$ cat src/rtl/imem_loader_pkg.sv
`default_nettype none
// ============================================================================
// Module      : imem_loader_pkg
// Description : Shared types and constants for the instruction-memory loader:
//               FSM state encoding and the number of bytes per memory word.
// Revision    : 1.0 - initial release
// ============================================================================
package imem_loader_pkg;

    // Loader FSM states; explicit 3-bit encoding so the state register width
    // is fixed regardless of tool defaults.
    typedef enum logic [2:0] {
        ST_IDLE  = 3'd0,
        ST_RECV  = 3'd1,
        ST_WRITE = 3'd2,
        ST_DONE  = 3'd3,
        ST_ERR   = 3'd4
    } state_t;

    localparam int BYTES_PER_WORD = 4;

endpackage : imem_loader_pkg
`default_nettype wire

$ cat src/rtl/imem_loader_word_assembler.sv
`default_nettype none
// ============================================================================
// Module      : word_assembler
// Description : Packs a byte stream into 32-bit words, little-endian. The
//               first byte of a word ends in bits 7:0, the last in 31:24.
//               last_byte flags that the next accepted byte completes a word.
// Revision    : 1.0 - initial release
// ============================================================================
module word_assembler
    import imem_loader_pkg::*;
(
    input  logic        clk,
    input  logic        reset,
    input  logic        clear,
    input  logic        shift_en,
    input  logic [7:0]  byte_in,
    output logic [31:0] word,
    output logic        last_byte
);

    logic [31:0] shift_q, shift_d;
    logic [1:0]  byte_cnt_q, byte_cnt_d;

    // Next-state for the shift register and byte counter. New bytes enter at
    // the top, so after four shifts the first byte sits in bits 7:0. The
    // 2-bit counter wraps naturally back to 0 on the fourth byte.
    always_comb begin
        shift_d    = shift_q;
        byte_cnt_d = byte_cnt_q;
        if (clear) begin
            shift_d    = 32'h0;
            byte_cnt_d = 2'd0;
        end else if (shift_en) begin
            shift_d    = {byte_in, shift_q[31:8]};
            byte_cnt_d = byte_cnt_q + 2'd1;
        end
    end

    // Assembly state registers with asynchronous clear.
    always_ff @(posedge clk or posedge reset) begin
        if (reset) begin
            shift_q    <= 32'h0;
            byte_cnt_q <= 2'd0;
        end else begin
            shift_q    <= shift_d;
            byte_cnt_q <= byte_cnt_d;
        end
    end

    assign word      = shift_q;
    assign last_byte = (byte_cnt_q == 2'(BYTES_PER_WORD - 1));

endmodule : word_assembler
`default_nettype wire

$ cat src/rtl/imem_loader.sv
`default_nettype none
// ============================================================================
// Module      : imem_loader
// Description : Receives a byte stream, packs it into 32-bit words and writes
//               them to instruction memory from address 0 upward, holding the
//               core in reset until the requested number of words is loaded.
// Revision    : 1.0 - initial release
// ============================================================================
module imem_loader
    import imem_loader_pkg::*;
#(
    parameter int SIZE = 1024
) (
    input  logic        clk,
    input  logic        reset,
    input  logic        start,
    input  logic [15:0] n_words,
    input  logic [7:0]  in_data,
    input  logic        in_valid,
    output logic        in_ready,
    output logic        mem_we,
    output logic [31:0] mem_a,
    output logic [31:0] mem_wd,
    output logic        busy,
    output logic        done,
    output logic        err,
    output logic        cpu_reset
);

    localparam logic [31:0] SIZE_U = 32'(SIZE);

    state_t      state_q, state_d;
    logic [15:0] count_q, count_d;
    logic [15:0] word_idx_q, word_idx_d;

    logic        asm_clear;
    logic        asm_shift;
    logic [31:0] asm_word;
    logic        asm_last;
    logic        start_ok;
    logic [16:0] word_idx_inc;

    assign start_ok     = (n_words != 16'd0) && ({16'h0, n_words} <= SIZE_U);
    assign word_idx_inc = {1'b0, word_idx_q} + 17'd1;

    word_assembler u_word_assembler (
        .clk       (clk),
        .reset     (reset),
        .clear     (asm_clear),
        .shift_en  (asm_shift),
        .byte_in   (in_data),
        .word      (asm_word),
        .last_byte (asm_last)
    );

    // Next-state logic: session start/validation, byte acceptance, and the
    // single-cycle write that advances the word index.
    always_comb begin
        state_d    = state_q;
        count_d    = count_q;
        word_idx_d = word_idx_q;
        asm_clear  = 1'b0;
        asm_shift  = 1'b0;
        unique case (state_q)
            ST_IDLE, ST_DONE, ST_ERR: begin
                if (start) begin
                    asm_clear  = 1'b1;
                    count_d    = n_words;
                    word_idx_d = 16'd0;
                    state_d    = start_ok ? ST_RECV : ST_ERR;
                end
            end
            ST_RECV: begin
                if (in_valid) begin
                    asm_shift = 1'b1;
                    if (asm_last) begin
                        state_d = ST_WRITE;
                    end
                end
            end
            ST_WRITE: begin
                word_idx_d = word_idx_inc[15:0];
                state_d    = (word_idx_inc == {1'b0, count_q}) ? ST_DONE : ST_RECV;
            end
            default: begin
                state_d = ST_IDLE;
            end
        endcase
    end

    // FSM, latched word count and address counter.
    always_ff @(posedge clk or posedge reset) begin
        if (reset) begin
            state_q    <= ST_IDLE;
            count_q    <= 16'd0;
            word_idx_q <= 16'd0;
        end else begin
            state_q    <= state_d;
            count_q    <= count_d;
            word_idx_q <= word_idx_d;
        end
    end

    // Moore output decode; memory bus is driven only during the write cycle.
    always_comb begin
        in_ready  = (state_q == ST_RECV);
        mem_we    = (state_q == ST_WRITE);
        mem_a     = 32'h0;
        mem_wd    = 32'h0;
        busy      = (state_q == ST_RECV) || (state_q == ST_WRITE);
        done      = (state_q == ST_DONE);
        err       = (state_q == ST_ERR);
        cpu_reset = (state_q != ST_DONE);
        if (state_q == ST_WRITE) begin
            mem_a  = {14'h0, word_idx_q, 2'b00};
            mem_wd = asm_word;
        end
    end

endmodule : imem_loader
`default_nettype wire

$ cat config.mk
export PLATFORM = asap7
export DESIGN_NAME = imem_loader
export DESIGN_NICKNAME = d
export VERILOG_FILES = /design/src/rtl/imem_loader_pkg.sv /design/src/rtl/imem_loader_word_assembler.sv /design/src/rtl/imem_loader.sv
export SDC_FILE = /design/constraint.sdc
export NUM_CORES = 1
export LEC_CHECK = 0
export BUFFER_PORTS_ARGS = -buffer_cell BUFx2_ASAP7_75t_R
export CORE_ASPECT_RATIO = 1.4
export CORE_MARGIN = 1
export CORE_UTILIZATION = 61
export CORNER = BC
export DETAILED_ROUTE_END_ITERATION = 7
export PLACE_DENSITY = 0.88
export SYNTH_ARGS = -nofsm -noshare
export SYNTH_HDL_FRONTEND = slang
export SYNTH_HIERARCHICAL = 1
export SYNTH_MINIMUM_KEEP_SIZE = 0
export SYNTH_SLANG_ARGS = --single-unit
$ cat constraint.sdc
# times in ps, capacitances in fF
create_clock -name clk -period 370 [get_ports clk]
set_input_delay 74 -clock clk [delete_from_list [all_inputs] [get_ports clk]]
set_output_delay 74 -clock clk [all_outputs]
set_load 1 [all_outputs]
Yosys cells after proc, flatten, opt, wreduce, memory -nomap -nowiden. Index checks and enable logic that the tools add are counted.

Flip-flop bits (word level): 69. Input bits: 28. Output and inout port bits: 70. Logic and storage cells: 46.

Add/sub/neg operators: 2. $lt $le $gt $ge: 1. Eq/ne operators: 10. Mux-type cells: 18. Reductions and logical operators: 10.

Operators with widths (count): 32-bit two-way mux (3); 16-bit one-hot mux with 2 select lines (1); 18-bit two-way mux (1); 16-bit by 1-bit adder with 17-bit output, second input constant (1); 17-bit by 16-bit equality test with 1-bit output (1); 16-bit by 11-bit <= comparator with 1-bit output, second input constant (1); 16-bit two-way mux (1); 16-bit nonzero test (1); 3-bit two-way mux (4); 3-bit one-hot mux with 3 select lines (1); 3-bit by 2-bit equality test with 1-bit output, second input constant (2); 2-bit two-way mux (3); 1-bit two-way mux (4); 2-bit inequality test, second input constant (2); 2-bit AND reduction (2); 2-bit nonzero test (2); 3-bit by 1-bit equality test with 1-bit output, second input constant (1); 3-bit equality test, second input constant (1); 3-bit logical NOT (1); 3-bit by 2-bit inequality test with 1-bit output, second input constant (1); 3-bit AND reduction (1); 3-bit OR reduction (1); 2-bit by 1-bit adder with 2-bit output, second input constant (1); 2-bit equality test, second input constant (1); 3 further kinds (3).

Logic depth before layout (Yosys ltp). Gate-level depths: netlist (run 1).

Depth in word-level cells: 5. Depth in mapped cells: 9. Depth with buffers taken out: 7.

Hierarchy. Netlist (run 1), hierarchy kept.

Modules (own cells, without submodules): imem_loader (instances 1, cells each 329, area an instance 41.145 µm², seq. area each 13.268 µm²); word_assembler (instances 1, cells each 150, area an instance 23.401 µm², seq. area each 12.889 µm²).

Worst setup path after synthesis (run 1). No wires, ideal clock.

Path kind: register to output. Start: register state_q[0]. End: output port mem_a[10]. Data arrival time: 179.9 ps. Required time: 296.0 ps. Path slack: 116.1 ps. Cell stages (with the launch flop): 7. Path buffers: 3. Cell sequence: DFFASRHQNx1 -> INVx1 -> OR3x1 -> BUFx2 -> BUFx2 -> BUFx2 -> NOR2x1.

Cells in the longest elaborated chain, start to end: 2.

RTL lines: start: declaration (line imem_loader.sv:32) `state_t state_q, state_d;`; start signal: assignment (line imem_loader.sv:98) `state_q <= state_d;`; 3-bit by 2-bit equality test with 1-bit output (line imem_loader.sv:114) `if (state_q == ST_WRITE) begin`; 18-bit two-way mux (line imem_loader.sv:114); end: declaration (line imem_loader.sv:22) `output logic [31:0] mem_a,`.

No other way between the ends.

Worst setup path in the final report (run 1).
Start: register state_q[1]. End: output port mem_wd[3].

Cells in the longest elaborated chain, start to end: 2.

RTL lines: 3-bit by 2-bit equality test with 1-bit output (line imem_loader.sv:114); 32-bit two-way mux (line imem_loader.sv:114); end: declaration (line imem_loader.sv:23) `output logic [31:0] mem_wd,`.

No other way between the ends.

==> out/summary.json, run 1 <==
{
  "outcome": "finished, final reports clean",
  "post_cts_resized": 0,
  "worst-endpoint-arrival_ps": 246,
  "fp.dieArea_um2": 151.5,
  "cts_tree": "done",
  "count_of_different_cell_masters_after_synthesis": 42,
  "place.port_buffers": 81,
  "grt-ovfl-total": 0,
  "antenna_violating_nets_post_route": 0,
  "wirelength_mm": 1.305,
  "cell_internal_pwr_uw": 804.1,
  "slew-limit-headroom_pct": 27.84,
  "globalRouteTotalUtil_pct": 10.69,
  "setup_repair_after_global_routing_missed_its_margin": "false",
  "synth.most_common_cell": "DFFASRHQNx1_ASAP7_75t_R",
  "routabilityCongestion": 0.6174,
  "seqPwrFrac_pct": 35.2,
  "post_cts.repair.setup_buffers": 0,
  "initial_utilization_pct": 62.88,
  "post-route-min-period_ps": 320.0,
  "largest_cells_by_area_after_synthesis": "DFFASRHQNx1_ASAP7_75t_R, NAND2x1_ASAP7_75t_R, OA211x2_ASAP7_75t_R, AND3x1_ASAP7_75t_R, OA21x2_ASAP7_75t_R",
  "leakage_nw": 38.47,
  "cell_area_power_density_nw_per_um2": 18170,
  "tightestPinTransition_ps": 230.9,
  "wire_per_inst_um": 1.870,
  "clk_buf_depth": 2,
  "via_count": 4727,
  "pwr-share-comb_pct": 47.1,
  "timing.critical_path.fanout_max": 30,
  "fmax_mhz": 3125,
  "post-dp-hpwl_um": 983.2,
  "core_area_um2": 102.6,
  "synth_top_cells_by_count": "DFFASRHQNx1_ASAP7_75t_R, INVx1_ASAP7_75t_R, NAND2x1_ASAP7_75t_R",
  "cts_h_tree_depth": 3,
  "hold_violations": 0,
  "post_drt_via_cell_ratio": 6.772,
  "pre_cts_slack_ps": 110.9,
  "finalWorstSetupSlack_ps": 50.02,
  "holdBufCountCts": 0,
  "route.m3.wl_um": 718,
  "synthDominantAreaCellType": "DFFASRHQNx1_ASAP7_75t_R",
  "cts_inserted_buffers": 9,
  "vias_in_the_first_global_route": 4365,
  "num-nets-final": 633,
  "synthesis.area_per_instance_um2": 0.1348,
  "post_route_cells_drive_above_1_share_pct": 35.25,
  "power_switching_share_pct": 40.23,
  "required_time_of_the_worst_setup_path_ps": 296,
  "timing.clock.skew_ps": 2.737,
  "power_switching_uw": 541.3,
  "setup_viol": 0,
  "pwr-share-clk_pct": 17.6,
  "firstDrtPassIters": 4,
  "synthArstFlopShare_pct": 100.0,
  "drv_slew": 0,
  "synth_sequential_area_ratio_pct": 40.52,
  "ys.warnings.count": 33,
  "wire_length_of_the_first_global_routing_pass_mm": 2.037,
  "end_kind": "output port",
  "cts.sink_count": 69,
  "yosys.area.top_type_share_pct": 40.52,
  "antenna_cells_inserted": 0,
  "die_y_um": 14.17,
  "detail_route.wirelength.m2_um": 375,
  "die_width_um": 10.69,
  "cap_viol_max_count": 0,
  "area.growth.synth_to_final_pct": 14.73,
  "critPathLaunchType": "flop",
  "m4_wl_post_dr_um": 137,
  "max-vdd-ir-drop_mv": 5.557,
  "grt_start_max_net_pins": 42,
  "layout_worst_path_cycle_share_pct": 86.48,
  "holdCritPathClass": "input port to flop",
  "drt-initial-drc-count": 103,
  "row_count": 44,
  "drc": 0,
  "cts.clk_slew.worst_paths_ps": 17,
  "syn_area_um2": 64.55,
  "totalNegativeSetupSlack_ps": 0,
  "ios": 98,
  "root_buffer": "BUFx4_ASAP7_75t_R",
  "postSynthRegisterBits": 69,
  "clk-insertion-delay-late_ps": 47,
  "crit_type": "flop to output port",
  "syn_inst": 479,
  "yosys_most_used_dff": "DFFASRHQNx1_ASAP7_75t_R"
}
through the flow:
| step | util [%] | power [mW] | cells | hold WS (ps) | area [µm²] |
|---|---|---|---|---|---|
| after floorplan | - | 1.061 | 561 | 45.04 | 68.13 |
| after global placement | 70.13 | 1.096 | 682 | 47.93 | 71.98 |
| after detailed placement | 70.13 | 1.108 | 682 | 49.53 | 71.98 |
| after CTS | 72.14 | 1.343 | 698 | 39.43 | 74.05 |
| after global routing | 72.14 | 1.382 | 698 | 37.93 | 74.05 |
| final | 72.14 | 1.345 | 698 | 40.68 | 74.05 |
flip-flops by register name (all words and copies together) (netlist names):
register,count
state_q,3
u_word_assembler/byte_cnt_q,2
word_idx_q,16
count_q,16
u_word_assembler/word,32
power by group through the flow:
stage / clock network [mW] / logic (mW) / registers [mW]
floorplan: 0 / 0.601 / 0.459
global placement: 0 / 0.617 / 0.478
detailed placement: 0 / 0.628 / 0.480
CTS: 0.238 / 0.631 / 0.474
global route: 0.246 / 0.657 / 0.479
finish: 0.237 / 0.634 / 0.474
routing by layer:
layer	track usage [%]	vias to the layer above	part of all wire [%]
M1	-	1750	-
M2	19.82	2574	29
M3	23.68	326	55
M4	3.269	77	10
M5	5.108	0	5.7
M6	0	0	0
M7	0	-	0
critical path: stages, from the launching register on:
cell	delay, ps
DFFASRHQNx1_ASAP7_75t_R	63
INVx1_ASAP7_75t_R	43
BUFx3_ASAP7_75t_R	38
AND3x1_ASAP7_75t_R	26
BUFx2_ASAP7_75t_R	14
final timing paths:
kind	startpoint	to	slack [ps]	cells past startpoint
max reg2reg	word_idx_q[0]	state_q[1]	105	6
max in group asynchronous	reset	state_q[1]	247	2
min reg2reg	word_idx_q[3]	word_idx_q[3]	49	1
min	n_words[3]	count_q[3]	41	2
max	state_q[1]	mem_wd[3]	50	4
min in group asynchronous	reset	count_q[15]	74	2
final cells by class:
cell class	instances	area, µm²
fill	551	28.59
multi-input combinational	298	30.62
sequential	69	26.16
clock buffer	13	1.793
timing repair buffer	85	6.255
clock inverter	3	0.2770
tie	85	3.718
inverter	57	2.668
tap	88	2.566
logic make-up after synthesis:
group,Yosys count,share of synthesized area [%]
other,3,0.2033
buffers and inverters,109,11.84
xor gates and xnor gates,19,4.766
and+or+nand+nor,172,24.49
DFF,69,40.52
AOI/OAI and AO/OA,107,18.18
layout by cell type, fill, tap and decap left out, types with 2 or more instances in the layout:
master	instances
TIEHIx1_ASAP7_75t_R	69
NOR2x1_ASAP7_75t_R	14
OR4x1_ASAP7_75t_R	8
BUFx3_ASAP7_75t_R	4
BUFx2_ASAP7_75t_R	81
NAND2x1_ASAP7_75t_R	50
INVx1_ASAP7_75t_R	54
BUFx12_ASAP7_75t_R	3
INVx5_ASAP7_75t_R	2
INVx2_ASAP7_75t_R	2
TIELOx1_ASAP7_75t_R	16
NOR3x1_ASAP7_75t_R	2
AOI21x1_ASAP7_75t_R	4
OR4x2_ASAP7_75t_R	2
OR3x1_ASAP7_75t_R	16
XNOR2x2_ASAP7_75t_R	14
AO32x1_ASAP7_75t_R	2
XNOR2x1_ASAP7_75t_R	2
AND2x2_ASAP7_75t_R	13
OR5x1_ASAP7_75t_R	2
OAI21x1_ASAP7_75t_R	14
OA211x2_ASAP7_75t_R	37
AND4x1_ASAP7_75t_R	3
OR2x2_ASAP7_75t_R	6
OA21x2_ASAP7_75t_R	30
AND3x1_ASAP7_75t_R	48
DFFASRHQNx1_ASAP7_75t_R	69
AO21x1_ASAP7_75t_R	16
BUFx4_ASAP7_75t_R	9
NAND3x1_ASAP7_75t_R	2
XOR2x2_ASAP7_75t_R	3
No activity file was read; power rests on OpenSTA's default activity.
==> run 2, diff against run 1 <==
RECOVER_POWER = 100   (was default)
==> out/summary.json, run 2 (synthesis gave the netlist of run 1 again) <==
{
  "globalRouteTotalUtil": {"value": 10.69, "unit": "%", "change": "unchanged"},
  "multi_input_comb_area": {"value": 30.59, "unit": "µm²", "change": "about the same"},
  "critical_path.reg2reg.endpoint": "state_q[1]",
  "setup_viol": {"value": 0, "change": "unchanged"},
  "fp.dieArea": {"value": 151.5, "unit": "µm²", "change": "unchanged"},
  "area.growth.synth_to_final_pct": 14.57,
  "fmax": {"value": 2999, "unit": "MHz", "change": "-4.0%"},
  "antenna_violating_nets_post_route": {"value": 0, "change": "unchanged"},
  "layout_worst_path_cycle_share": {"value": 90.13, "unit": "%", "change": "+3.6 points"},
  "worst_r2r_startpoint": "word_idx_q[0]",
  "mostFrequentLayoutCell": "BUFx2_ASAP7_75t_R",
  "crit_type": "flop to output port",
  "core_area": {"value": 102.6, "unit": "µm²", "change": "unchanged"},
  "reg2reg_setup_slack": {"value": 90, "unit": "ps", "change": "-15 ps"},
  "critPathLaunchType": "flop",
  "die_y": {"value": 14.17, "unit": "µm", "change": "unchanged"},
  "layout.cells.most_common_list": "BUFx2_ASAP7_75t_R, DFFASRHQNx1_ASAP7_75t_R, TIEHIx1_ASAP7_75t_R",
  "tightestPinTransition": {"value": 230.9, "unit": "ps", "change": "-0.04221 ps"},
  "crit_buf_inv": {"value": 3, "change": "unchanged"},
  "route.m3.wl": {"value": 715, "unit": "µm", "change": "-0.42%"},
  "layout.cells.non_filler": {"value": 698, "change": "unchanged"},
  "cp_top_family": "buffers and inverters",
  "cell_area_power_density": {"value": 18180, "unit": "nW/µm²", "change": "about the same"},
  "wire_length_of_the_first_global_routing_pass": {"value": 2.037, "unit": "mm", "change": "unchanged"},
  "row_count": {"value": 44, "change": "unchanged"},
  "drv_slew": {"value": 0, "change": "unchanged"},
  "holdCritPathClass": "input port to flop",
  "place.port_buffers": {"value": 81, "change": "unchanged"},
  "m4_wl_post_dr": {"value": 134, "unit": "µm", "change": "-2.2%"},
  "largest_register_ffs": {"value": 32, "change": "unchanged"},
  "max-vdd-ir-drop": {"value": 5.543, "unit": "mV", "change": "-0.26%"},
  "post-place-cells": {"value": 682, "change": "unchanged"},
  "timing.critical_path.slowest_cell_delay": {"value": 63, "unit": "ps", "change": "about the same"},
  "post-route-min-period": {"value": 333.5, "unit": "ps", "change": "+13.49 ps"},
  "die_width": {"value": 10.69, "unit": "µm", "change": "unchanged"},
  "grt-ovfl-total": {"value": 0, "change": "unchanged"},
  "post_cts_resized": {"value": 0, "change": "unchanged"},
  "post-dp-hpwl": {"value": 983.2, "unit": "µm", "change": "unchanged"},
  "worst-endpoint-arrival": {"value": 259, "unit": "ps", "change": "+13 ps"},
  "area_used_by_sequential_logic_in_the_layout": {"value": 26.16, "unit": "µm²", "change": "unchanged"},
  "hold_depth": {"value": 2, "change": "unchanged"},
  "hold_path_end": "count_q[3]",
  "timing.clock.skew": {"value": 2.877, "unit": "ps", "change": "+0.1392 ps"},
  "worst_min_delay_path_startpoint": "n_words[3]",
  "num-fill-cells": {"value": 554, "change": "+0.54%"},
  "cpMostUsedCell": "BUFx2_ASAP7_75t_R",
  "cts_h_tree_depth": {"value": 3, "change": "unchanged"},
  "num-nets-final": {"value": 633, "change": "unchanged"},
  "via_count": {"value": 4723, "change": "-0.085%"},
  "post_cts.repair.setup_buffers": {"value": 0, "change": "unchanged"},
  "slew-limit-headroom": {"value": 27.85, "unit": "%", "change": "about the same"},
  "antenna_cells_inserted": {"value": 0, "change": "unchanged"},
  "setup_repair_after_global_routing_missed_its_margin": "false",
  "finished_core_util": {"value": 72.05, "unit": "%", "change": "-0.099 points"},
  "end_kind": "output port",
  "clk-insertion-delay-late": {"value": 47, "unit": "ps", "change": "about the same"},
  "vias_in_the_first_global_route": {"value": 4365, "change": "unchanged"},
  "grt_start_max_net_pins": {"value": 42, "change": "unchanged"},
  "post_route_cells_drive_above_1_share": {"value": 34.59, "unit": "%", "change": "-0.66 points"},
  "initial_utilization": {"value": 62.88, "unit": "%", "change": "unchanged"},
  "hold_violations": {"value": 0, "change": "unchanged"},
  "post_drt_via_cell_ratio": {"value": 6.766, "change": "about the same"},
  "cts_tree": "done",
  "cell_with_the_biggest_individual_delay_on_the_critical_path": "DFFASRHQNx1_ASAP7_75t_R",
  "cap_viol_max_count": {"value": 0, "change": "unchanged"},
  "firstDrtPassIters": {"value": 4, "change": "unchanged"},
  "totalNegativeSetupSlack": {"value": 0, "unit": "ps", "change": "unchanged"},
  "ios": {"value": 98, "change": "unchanged"},
  "cts.sink_count": {"value": 69, "change": "unchanged"},
  "required_time_of_the_worst_setup_path": {"value": 296, "unit": "ps", "change": "about the same"},
  "cts.clk_slew.worst_paths": {"value": 18, "unit": "ps", "change": "about the same"},
  "wirelength": {"value": 1.308, "unit": "mm", "change": "+0.23%"},
  "drt-initial-drc-count": {"value": 117, "change": "+14%"},
  "clk_buf_depth": {"value": 2, "change": "unchanged"},
  "routabilityCongestion": {"value": 0.6174, "change": "unchanged"},
  "cts_inserted_buffers": {"value": 9, "change": "unchanged"},
  "holdBufCountCts": {"value": 0, "change": "unchanged"},
  "drc": {"value": 0, "change": "unchanged"},
  "root_buffer": "BUFx4_ASAP7_75t_R",
  "crit_path_cell_trace": "INVx1, BUFx2, AND3x1, BUFx2",
  "timing.critical_path.fanout_max": {"value": 30, "change": "unchanged"},
  "leakage": {"value": 38.25, "unit": "nW", "change": "-0.56%"},
  "wire_per_inst": {"value": 1.874, "unit": "µm", "change": "+0.23%"},
  "outcome": "finished, final reports clean",
  "r2r_worst_path_depth": {"value": 6, "change": "unchanged"},
  "detail_route.wirelength.m2": {"value": 381, "unit": "µm", "change": "+1.6%"}
}
[run 2: cell types whose count changed in the layout (fill, tap and decap cells not counted), moves of 2 or more]
cell	before	now
BUFx2_ASAP7_75t_R	81	84
BUFx3_ASAP7_75t_R	4	1
INVx2_ASAP7_75t_R	2	0
INVx1_ASAP7_75t_R	54	56
[run 2: cell type report]
cell class | count | area share [%]
clock buffers | 13 | 2.425
inverters | 57 | 3.569
well taps | 88 | 3.470
repair buffers | 85 | 8.399
multi-input cells | 298 | 41.36
tie cells | 85 | 5.028
clock inverters | 3 | 0.3746
flip-flops and latches | 69 | 35.37
[run 2: worst max-delay path by stage]
stage | slack (ps) | to | depth (start not counted) | from
after global routing | 31 | mem_wd[3] | 4 | state_q[1]
after floorplan | 116 | mem_a[10] | 6 | state_q[0]
final | 37 | mem_wd[3] | 4 | state_q[1]
after global placement | 112 | state_q[1] | 6 | word_idx_q[0]
after detailed placement | 111 | mem_wd[3] | 4 | state_q[1]
after CTS | 56 | mem_wd[3] | 4 | state_q[1]
[run 2: layer usage]
layer	vias up	track usage, %	share of wire [%]
M4	75	3.269	10
M7	-	0	0
M6	0	0	0
M1	1750	-	-
M3	334	23.68	55
M5	0	5.108	5.8
M2	2564	19.82	29
[run 2: report_power, final]
group	internal [mW]	switching, mW	total (mW)	leakage [nW]
Sequential	0.375	0.0989	0.474	7.39
Clock	0.130	0.108	0.238	1.73
Combinational	0.298	0.335	0.632	29.1
Total	0.803	0.541	1.34	38.3
[run 2: stage by stage]
stage	area [µm²]	worst slack [ps]	power, mW	hold WS (ps)
4_1_cts	74.05	55.81	1.343	39.43
6_report	73.95	36.53	1.344	40.31
2_1_floorplan	68.13	116.1	1.061	45.04
3_3_place_gp	71.98	112.4	1.096	47.93
5_1_grt	73.95	31.26	1.380	37.93
3_5_place_dp	71.98	110.9	1.108	49.53
==> run 3, diff against run 2 <==
==> constraint.sdc (replaced) <==
# times in ps, capacitances in fF
create_clock -name clk -period 370 [get_ports clk]
set_input_delay 74 -clock clk [delete_from_list [all_inputs] [get_ports clk]]
set_output_delay 74 -clock clk [all_outputs]
set_load 5 [all_outputs]
==> out/summary.json, run 3 (synthesis gave the netlist of run 1 again) <==
{
  "critical_path.reg2reg.endpoint": "state_q[1]",
  "wire_per_inst": {"value": 1.871, "unit": "µm", "change": "-0.15%"},
  "outcome": "finished, final reports clean",
  "end_kind": "output port",
  "cts_tree": "done",
  "die_y": {"value": 14.17, "unit": "µm", "change": "unchanged"},
  "post_route_cells_drive_above_1_share": {"value": 34.59, "unit": "%", "change": "unchanged"},
  "ios": {"value": 98, "change": "unchanged"},
  "setup_viol": {"value": 0, "change": "unchanged"},
  "timing.critical_path.fanout_max": {"value": 30, "change": "unchanged"},
  "cts.clk_slew.worst_paths": {"value": 17, "unit": "ps", "change": "about the same"},
  "cell_area_power_density": {"value": 18160, "unit": "nW/µm²", "change": "about the same"},
  "cts.sink_count": {"value": 69, "change": "unchanged"},
  "worst_setup_path_startpoint": "state_q[1]",
  "crit_type": "flop to output port",
  "via_count": {"value": 4712, "change": "-0.23%"},
  "cts_inserted_buffers": {"value": 9, "change": "unchanged"},
  "post-dp-hpwl": {"value": 980.4, "unit": "µm", "change": "-0.28%"},
  "grt_start_max_net_pins": {"value": 42, "change": "unchanged"},
  "layout_worst_path_cycle_share": {"value": 91.59, "unit": "%", "change": "+1.5 points"},
  "setup_repair_after_global_routing_missed_its_margin": "false",
  "drc": {"value": 0, "change": "unchanged"},
  "slew-limit-headroom": {"value": 31.22, "unit": "%", "change": "+3.4 points"},
  "leakage": {"value": 37.73, "unit": "nW", "change": "-1.4%"},
  "required_time_of_the_worst_setup_path": {"value": 296, "unit": "ps", "change": "about the same"},
  "whs": {"value": 41.61, "unit": "ps", "change": "+1.298 ps"},
  "post-route-min-period": {"value": 338.9, "unit": "ps", "change": "+5.402 ps"},
  "hold_path_end": "count_q[5]",
  "antenna_violating_nets_post_route": {"value": 0, "change": "unchanged"},
  "globalRouteTotalUtil": {"value": 10.70, "unit": "%", "change": "+0.013 points"},
  "holdCritPathClass": "input port to flop",
  "reg2reg_setup_slack": {"value": 90, "unit": "ps", "change": "about the same"},
  "root_buffer": "BUFx4_ASAP7_75t_R",
  "pre_cts_slack": {"value": 105.6, "unit": "ps", "change": "-5.259 ps"},
  "area.growth.synth_to_final_pct": 13.85,
  "hold_violations": {"value": 0, "change": "unchanged"},
  "num-fill-cells": {"value": 547, "change": "-1.3%"},
  "holdBufCountCts": {"value": 0, "change": "unchanged"},
  "wirelength": {"value": 1.306, "unit": "mm", "change": "-0.15%"},
  "clk_buf_depth": {"value": 2, "change": "unchanged"},
  "post_cts.repair.setup_buffers": {"value": 0, "change": "unchanged"},
  "grt-ovfl-total": {"value": 0, "change": "unchanged"},
  "finalWorstSetupSlack": {"value": 31.13, "unit": "ps", "change": "-5.402 ps"},
  "layout.cells.most_common_list": "BUFx2_ASAP7_75t_R, DFFASRHQNx1_ASAP7_75t_R, TIEHIx1_ASAP7_75t_R",
  "cap_viol_max_count": {"value": 0, "change": "unchanged"},
  "timing.clock.skew": {"value": 2.947, "unit": "ps", "change": "+0.07054 ps"},
  "post_cts_resized": {"value": 0, "change": "unchanged"},
  "fmax": {"value": 2951, "unit": "MHz", "change": "-1.6%"},
  "cts_h_tree_depth": {"value": 3, "change": "unchanged"},
  "die_width": {"value": 10.69, "unit": "µm", "change": "unchanged"},
  "fp.dieArea": {"value": 151.5, "unit": "µm²", "change": "unchanged"},
  "drv_slew": {"value": 0, "change": "unchanged"},
  "row_count": {"value": 44, "change": "unchanged"},
  "mostFrequentLayoutCell": "BUFx2_ASAP7_75t_R",
  "post_drt_via_cell_ratio": {"value": 6.751, "change": "-0.23%"},
  "core_area": {"value": 102.6, "unit": "µm²", "change": "unchanged"},
  "tightestPinTransition": {"value": 220.1, "unit": "ps", "change": "-10.79 ps"},
  "firstDrtPassIters": {"value": 4, "change": "unchanged"},
  "postLayoutCellArea": {"value": 73.48, "unit": "µm²", "change": "-0.63%"},
  "initial_utilization": {"value": 62.88, "unit": "%", "change": "unchanged"},
  "clk-insertion-delay-late": {"value": 46, "unit": "ps", "change": "about the same"},
  "worst-endpoint-arrival": {"value": 265, "unit": "ps", "change": "+5 ps"},
  "max-vdd-ir-drop": {"value": 4.408, "unit": "mV", "change": "-20%"},
  "finished_core_util": {"value": 71.59, "unit": "%", "change": "-0.45 points"},
  "totalNegativeSetupSlack": {"value": 0, "unit": "ps", "change": "unchanged"},
  "place_area": {"value": 71.98, "unit": "µm²", "change": "unchanged"},
  "largest_register_ffs": {"value": 32, "change": "unchanged"},
  "critPathLaunchType": "flop",
  "num-nets-final": {"value": 633, "change": "unchanged"},
  "r2r_worst_path_depth": {"value": 6, "change": "unchanged"},
  "wire_length_of_the_first_global_routing_pass": {"value": 2.050, "unit": "mm", "change": "+0.64%"},
  "routabilityCongestion": {"value": 0.6052, "change": "-2.0%"},
  "worst_r2r_startpoint": "word_idx_q[0]",
  "vias_in_the_first_global_route": {"value": 4391, "change": "+0.60%"},
  "antenna_cells_inserted": {"value": 0, "change": "unchanged"},
  "drt-initial-drc-count": {"value": 170, "change": "+45%"},
  "hold_depth": {"value": 2, "change": "unchanged"},
  "worst_min_delay_path_startpoint": "n_words[5]",
  "place.port_buffers": {"value": 81, "change": "unchanged"}
}
## run 3: cell types whose count changed in the layout (fill, tap and decap cells not counted)
cell / previous run / this run
BUFx8_ASAP7_75t_R: 1 / 0
BUFx2_ASAP7_75t_R: 84 / 87
INVx4_ASAP7_75t_R: 0 / 1
INVx5_ASAP7_75t_R: 2 / 0
INVx3_ASAP7_75t_R: 1 / 2
BUFx12_ASAP7_75t_R: 3 / 1
## run 3: layout make-up
type                            instances  area (µm²)  area share, %
Sequential cell                        69       26.16          35.60
Tie cell                               85       3.718          5.060
Multi-Input combinational cell        298       30.59          41.63
Timing Repair Buffer                   85       6.211          8.452
Tap cell                               88       2.566          3.492
Clock inverter                          3      0.2333         0.3175
Inverter                               57       2.639          3.591
Clock buffer                           13       1.371          1.865
## run 3: how the worst max path moves through the flow
stage	to	slack, ps	cells after the start
global route	mem_wd[2]	28	4
floorplan	mem_a[10]	103	6
CTS	mem_wd[14]	53	4
detailed placement	mem_wd[14]	106	4
global placement	mem_wd[1]	106	4
finish	mem_wd[2]	31	4
## run 3: metrics by stage
step / total power [mW] / instances
floorplan: 1.098 / 561
global placement: 1.133 / 682
detailed placement: 1.143 / 682
CTS: 1.332 / 698
global route: 1.374 / 698
finish: 1.335 / 698
## run 3: report_power, final
group	internal, mW	switching (mW)	total (mW)
Combinational	0.299	0.370	0.668
Clock	0.0907	0.101	0.192
Sequential	0.375	0.0994	0.475
Total	0.765	0.570	1.33
## run 3: metal layers
layer	part of all wire, %	wire (µm)	up-vias	GRT usage (%)
M1	-	-	1751	-
M2	29	384	2562	19.63
M3	55	720	331	24.09
M4	10	130	68	3.705
M5	5.4	70	0	4.386
M6	0	0	0	0
M7	0	0	-	0
## run 3: critical path: stages (launching register included)
cell                     delay [ps]
DFFASRHQNx1_ASAP7_75t_R          62
INVx1_ASAP7_75t_R                43
BUFx2_ASAP7_75t_R                48
AND3x1_ASAP7_75t_R               29
BUFx2_ASAP7_75t_R                20
